[config.mk]
export PLATFORM = ihp-sg13g2
export DESIGN_NAME = islip_grant_arbiter
export DESIGN_NICKNAME = d
export VERILOG_FILES = /design/src/rtl/islip_pkg.sv /design/src/rtl/rr_select.sv /design/src/rtl/islip_grant_arbiter.sv
export SDC_FILE = /design/constraint.sdc
export NUM_CORES = 1
export LEC_CHECK = 0
export ABC_AREA = 1
export BUFFER_PORTS_ARGS = -buffer_cell sg13g2_buf_1
export CAP_MARGIN = 15
export CORE_MARGIN = 20
export CORE_UTILIZATION = 47
export CTS_BUF_LIST = sg13g2_buf_8
export DETAILED_ROUTE_END_ITERATION = 8
export PLACE_DENSITY = 0.71
export SYNTH_ARGS = -nofsm -noshare
export SYNTH_HDL_FRONTEND = slang
export SYNTH_SLANG_ARGS = --single-unit
[constraint.sdc]
create_clock -name i_clk -period 2.9 [get_ports i_clk]
set_clock_uncertainty 0.15 [all_clocks]
set_input_delay 0.435 -clock i_clk [delete_from_list [all_inputs] [get_ports i_clk]]
set_output_delay 0.435 -clock i_clk [all_outputs]
set_load 0.1 [all_outputs]
[src/rtl/islip_pkg.sv]
// Shared iSLIP scheduler definitions: arbiter state encoding, pointer-width helper and the
// default port count / grant-timeout constants used by request evaluation and accept stages.
package islip_pkg;

    localparam int unsigned ISLIP_N              = 24;
    localparam int unsigned ISLIP_TIMEOUT_CYCLES = 16;

    typedef enum logic {
        StIdle = 1'b0,
        StWait = 1'b1
    } arb_state_e;

    function automatic int unsigned ptr_width(input int unsigned n);
        return (n > 1) ? $clog2(n) : 1;
    endfunction

endpackage

[src/rtl/rr_select.sv]
// Combinational round-robin selector: one-hot grant for the first request bit at or after
// the pointer, wrapping from N-1 back to 0. Shared by the grant and accept arbiters.
module rr_select
    import islip_pkg::*;
#(
    parameter  int unsigned N  = ISLIP_N,
    localparam int unsigned PW = ptr_width(N)
) (
    input  logic [N-1:0]  i_request,
    input  logic [PW-1:0] i_pointer,
    output logic [N-1:0]  o_grant,
    output logic          o_any
);

    logic [N-1:0] w_mask;
    logic [N-1:0] w_hi;

    always_comb begin
        w_mask = '0;
        for (int i = 0; i < int'(N); i++) begin
            w_mask[i] = (i >= int'(i_pointer));
        end
    end

    assign w_hi = i_request & w_mask;

    // x & -x isolates the lowest set bit; fall back to the unmasked vector to wrap around.
    always_comb begin
        if (|w_hi) begin
            o_grant = w_hi & (-w_hi);
        end else begin
            o_grant = i_request & (-i_request);
        end
    end

    assign o_any = |i_request;

endmodule

[src/rtl/islip_grant_arbiter.sv]
// iSLIP grant arbiter for one output port: registered one-hot grant held until accept/reject.
// Optional grant-hold timeout enabled by defining ISLIP_GRANT_TIMEOUT_EN.
module islip_grant_arbiter
    import islip_pkg::*;
#(
    parameter  int unsigned N              = ISLIP_N,
    parameter  int unsigned TIMEOUT_CYCLES = ISLIP_TIMEOUT_CYCLES,
    localparam int unsigned PW             = ptr_width(N)
) (
    input  logic          i_clk,
    input  logic          i_rst_n,
    input  logic [N-1:0]  i_request,
    input  logic          i_req_valid,
    input  logic          i_first_iter,
    input  logic          i_accept,
    input  logic          i_reject,
    output logic          o_ready,
    output logic [N-1:0]  o_grant,
    output logic          o_grant_valid,
    output logic [PW-1:0] o_pointer,
    output logic          o_timeout
);

    if (N < 2 || TIMEOUT_CYCLES == 0) begin : g_param_check
        $error("islip_grant_arbiter: N must be >= 2 and TIMEOUT_CYCLES >= 1");
    end

    arb_state_e    r_state, w_state_d;
    logic [N-1:0]  r_grant, w_grant_d, w_sel;
    logic          r_first, w_first_d;
    logic [PW-1:0] r_pointer, w_pointer_d;
    logic [PW-1:0] w_gidx, w_ptr_adv;
    logic          w_any;
    logic          w_expire;

    rr_select #(
        .N (N)
    ) u_rr_select (
        .i_request (i_request),
        .i_pointer (r_pointer),
        .o_grant   (w_sel),
        .o_any     (w_any)
    );

    // r_grant is one-hot, so OR-ing the indices of set bits yields the granted index.
    always_comb begin
        w_gidx = '0;
        for (int i = 0; i < int'(N); i++) begin
            if (r_grant[i]) begin
                w_gidx = w_gidx | PW'(i);
            end
        end
    end

    assign w_ptr_adv = (w_gidx == PW'(N - 1)) ? '0 : w_gidx + PW'(1);

    always_comb begin
        w_state_d   = r_state;
        w_grant_d   = r_grant;
        w_first_d   = r_first;
        w_pointer_d = r_pointer;
        unique case (r_state)
            StIdle: begin
                if (i_req_valid && w_any) begin
                    w_state_d = StWait;
                    w_grant_d = w_sel;
                    w_first_d = i_first_iter;
                end
            end
            StWait: begin
                if (i_accept) begin
                    w_state_d = StIdle;
                    w_grant_d = '0;
                    if (r_first) begin
                        w_pointer_d = w_ptr_adv;
                    end
                end else if (i_reject || w_expire) begin
                    w_state_d = StIdle;
                    w_grant_d = '0;
                end
            end
            default: begin
                w_state_d = StIdle;
                w_grant_d = '0;
            end
        endcase
    end

    always_ff @(posedge i_clk or negedge i_rst_n) begin
        if (!i_rst_n) begin
            r_state   <= StIdle;
            r_grant   <= '0;
            r_first   <= 1'b0;
            r_pointer <= '0;
        end else begin
            r_state   <= w_state_d;
            r_grant   <= w_grant_d;
            r_first   <= w_first_d;
            r_pointer <= w_pointer_d;
        end
    end

`ifdef ISLIP_GRANT_TIMEOUT_EN
    localparam int unsigned CW = $clog2(TIMEOUT_CYCLES + 1);

    logic [CW-1:0] r_wait_cnt;
    logic          r_timeout;

    // Held at zero while idle so every WAIT entry starts counting from zero.
    assign w_expire = (r_state == StWait) && (r_wait_cnt == CW'(TIMEOUT_CYCLES - 1));

    always_ff @(posedge i_clk or negedge i_rst_n) begin
        if (!i_rst_n) begin
            r_wait_cnt <= '0;
            r_timeout  <= 1'b0;
        end else begin
            r_timeout <= w_expire && !i_accept && !i_reject;
            if (r_state == StIdle) begin
                r_wait_cnt <= '0;
            end else begin
                r_wait_cnt <= r_wait_cnt + CW'(1);
            end
        end
    end

    assign o_timeout = r_timeout;
`else
    assign w_expire  = 1'b0;
    assign o_timeout = 1'b0;
`endif

    assign o_ready       = (r_state == StIdle);
    assign o_grant_valid = (r_state == StWait);
    assign o_grant       = r_grant;
    assign o_pointer     = r_pointer;

endmodule

==> run_results.csv <==
group,metric,value,unit
grt,grt_first_pass_wirelength,15800,um
layout,multi_input_area,2440,um2
grt,grt_max_degree,9,
setup_path,required,2800,ps
hold_path,whs_path_depth,2,
placement,gp_congestion,0.503,
pwr,power_frac_clock,0.250,
synthesis,ys_warn_count,1,
sta,slew_viol_final,0,
sta,fmax,420,MHz
hold_path,hold_class,"reg2reg",
drt,wirelength,10000,um
sta,worst_hold_slack,142,ps
sta,report.final.setup_viol,0,
grt,grt_usage,0.0772,
floorplan,die_y,136,um
cts,hold_buffers,0,
drt,wl_per_cell,22.1,um
synthesis,synth_compound_area_frac,0.0771,
sta,drv_fanout,0,
cts,cts_buffers,9,
synthesis,yosys.area_share.simple,0.484,
layout,diodes,0,
sta,finalHoldViolCount,0,
synthesis,synthMuxAreaShare,0,
pwr,p_seq_frac,0.485,
setup_path,worstPathMaxFanout,8,
drt,firstDrtPassIters,4,
floorplan,start_util,0.500,
synthesis,syn_area,4350,um2
synthesis,seq_area_frac_synth,0.349,
pwr,powerDensity,272,nW/um2
placement,dp_hpwl,8530,um
synthesis,synth_area_per_cell,11.6,um2
placement,placedCellCount,443,
setup_path,start_kind,"flop",
drt,via_per_inst,5.58,
cts,clk_path_buf_depth,2,
sta,fin_crit,2380,ps
cts,worstSkewPairLatency,170,ps
setup_path,end_kind,"flop",
cts,cts-root-buf,"buf_8",
pwr,p_int,940,uW
synthesis,netlist_instances,375,
pwr,p_sw,419,uW
job,cap_violations,0,
pwr,pwr-share-comb,0.264,
synthesis,ys_ff_latch,31,
cts,clk_pin_slew_worst_paths,30,ps
hold_path,hold_path.startpoint,"o_grant[0]",
pwr,sw_frac_of_total,0.308,
floorplan,die_x,136,um
grt,grt_pass1_vias,2626,
cts,cts_setup_buffers,0,
cts,h-tree-depth,3,
floorplan,taps,0,
setup_path,ff2ff_setup_slack,520,ps
sta,tightest_slew,432,ps
setup_path,cp.arrival,2280,ps
floorplan,coreArea,8710,um2
synthesis,synth_cell_types,26,
layout,final_area,5010,um2
cts,clkSinkCount,31,
placement,detailed_place.area,4790,um2
layout,drive_gt1_frac,0.0596,
drt,drt-initial-drc-count,143,
setup_path,reg2reg_to,"o_grant[15]",
placement,portBuffers,60,
drt,vias,2529,
layout,synthToLayoutAreaGrowth,15.1,%
status,status,"finished, final reports clean",
floorplan,rows,24,
setup_path,ff2ff_path_depth,13,
sta,grt_setup_unrepaired,"no",
pwr,p_leak,0.243,uW
hold_path,hold_end,"o_grant[0]",
synthesis,synth_fp_nets,405,
drt,postRouteAntennaNets,0,
floorplan,io_pins,62,
sta,timing.slew.headroom,0.828,
synthesis,synth_comb_area_leader,"simple AND/OR/NAND/NOR gates",
cts,cts_tree,"built",
drt,route.detailed.drc,0,
layout,regArea,1520,um2
setup_path,r2r_start,"o_pointer[4]",
pwr,vdd_drop_max,8.15,mV
synthesis,synth-xor-area-share,0,
floorplan,die_area,18600,um2
layout,nets,484,
cts,cts_resized,0,
sta,setup_tns,0,ps
layout,fillCellCount,541,
grt,grt_overflow,0,
setup_path,critPathKind,"reg2reg",
grt,antenna_found_initial,0,
layout,finalNonFillerCells,453,
sta,min_period_over_period,0.822,
metrics by stage:
stage	worst slack [ps]	power, uW	utilization
4_1_cts	513	1370	0.575
2_1_floorplan	692	940	-
3_3_place_gp	479	1020	0.550
6_report	516	1360	0.575
3_5_place_dp	435	1020	0.550
5_1_grt	274	1420	0.575
worst max-delay path by stage:
stage / from / to / depth (start not counted)
after detailed placement: i_request[0] / o_grant[4] / 13
after global routing: o_pointer[4] / o_grant[15] / 13
after CTS: o_pointer[4] / o_grant[15] / 13
final: o_pointer[4] / o_grant[15] / 13
after global placement: i_request[0] / o_grant[4] / 13
after floorplan: o_pointer[4] / o_grant[2] / 13
sequential cells by signal, summed over array words and instances, names as in the netlist:
register	count
o_grant	24
o_grant_valid	1
o_pointer	5
r_first	1
power by group through the flow:
stage,Clock [uW],Combinational (uW),Sequential [uW]
after floorplan,0,163,778
after global placement,0,354,664
after detailed placement,0,360,662
after CTS,346,360,659
after global routing,366,389,663
final,341,359,660
cells in the final DEF (no fill, tap or decap), drive strengths merged:
cell,instances
nand2b,11
o21ai,26
nor2b,3
nand4,14
inv,51
nand3,16
nand2,109
or3,1
nand3b,7
a21oi,11
buf,84
tielo,1
and2,2
nor2,57
or2,1
nor4,10
dfrbpq,31
nor3,18
worst max-delay path, cell delays in order, from the launching register on:
cell and delay (ps):
dfrbpq_1 290, nor2_2 130, nand3_1 90, a21oi_1 70, nor3_2 120, nand4_1 190, nor3_2 200, nand4_1 220
nor3_2 200, nand2_2 170, buf_1 160, o21ai_1 150, nand2_1 80, nand2_1 40
final cells by class:
cell class	instances	area share
clock buffer	9	0.0424
clock inverter	1	0.00109
inverter	50	0.0558
multi-input combinational	286	0.487
sequential	31	0.303
tie	1	0.00145
timing repair buffer	75	0.109
cell families (layout without fill, tap and decap cells):
kind of cell,after synthesis,count (layout)
and+or+nand+nor,249,249
buffers and inverters,57,135
AOI/OAI and AO/OA,37,37
other,1,1
DFF,31,31
layer usage:
metal	wire, um	GRT usage	part of all wire	up-vias
Metal4	114	0	0.011	0
Metal5	0	0	0	-
Metal3	4980	0.134	0.50	29
Metal1	-	-	-	1387
Metal2	4930	0.179	0.49	1113
Yosys cell counts:
cell type | count | area share
a21oi_1 | 11 | 0.023
and2_1 | 2 | 0.0042
buf_1 | 2 | 0.0033
buf_4 | 3 | 0.010
buf_8 | 2 | 0.011
dfrbpq_1 | 31 | 0.35
inv_1 | 46 | 0.058
inv_2 | 4 | 0.0067
nand2_1 | 104 | 0.17
nand2_2 | 5 | 0.013
nand2b_1 | 10 | 0.021
nand2b_2 | 1 | 0.0033
nand3_1 | 16 | 0.033
nand3b_1 | 7 | 0.020
nand4_1 | 14 | 0.035
nor2_1 | 56 | 0.093
nor2_2 | 1 | 0.0025
nor2b_1 | 2 | 0.0042
nor2b_2 | 1 | 0.0029
nor3_1 | 12 | 0.025
nor3_2 | 6 | 0.023
nor4_1 | 10 | 0.025
o21ai_1 | 26 | 0.054
or2_1 | 1 | 0.0021
or3_1 | 1 | 0.0029
tielo | 1 | 0.0017
No activity file was read; power rests on OpenSTA's default activity.
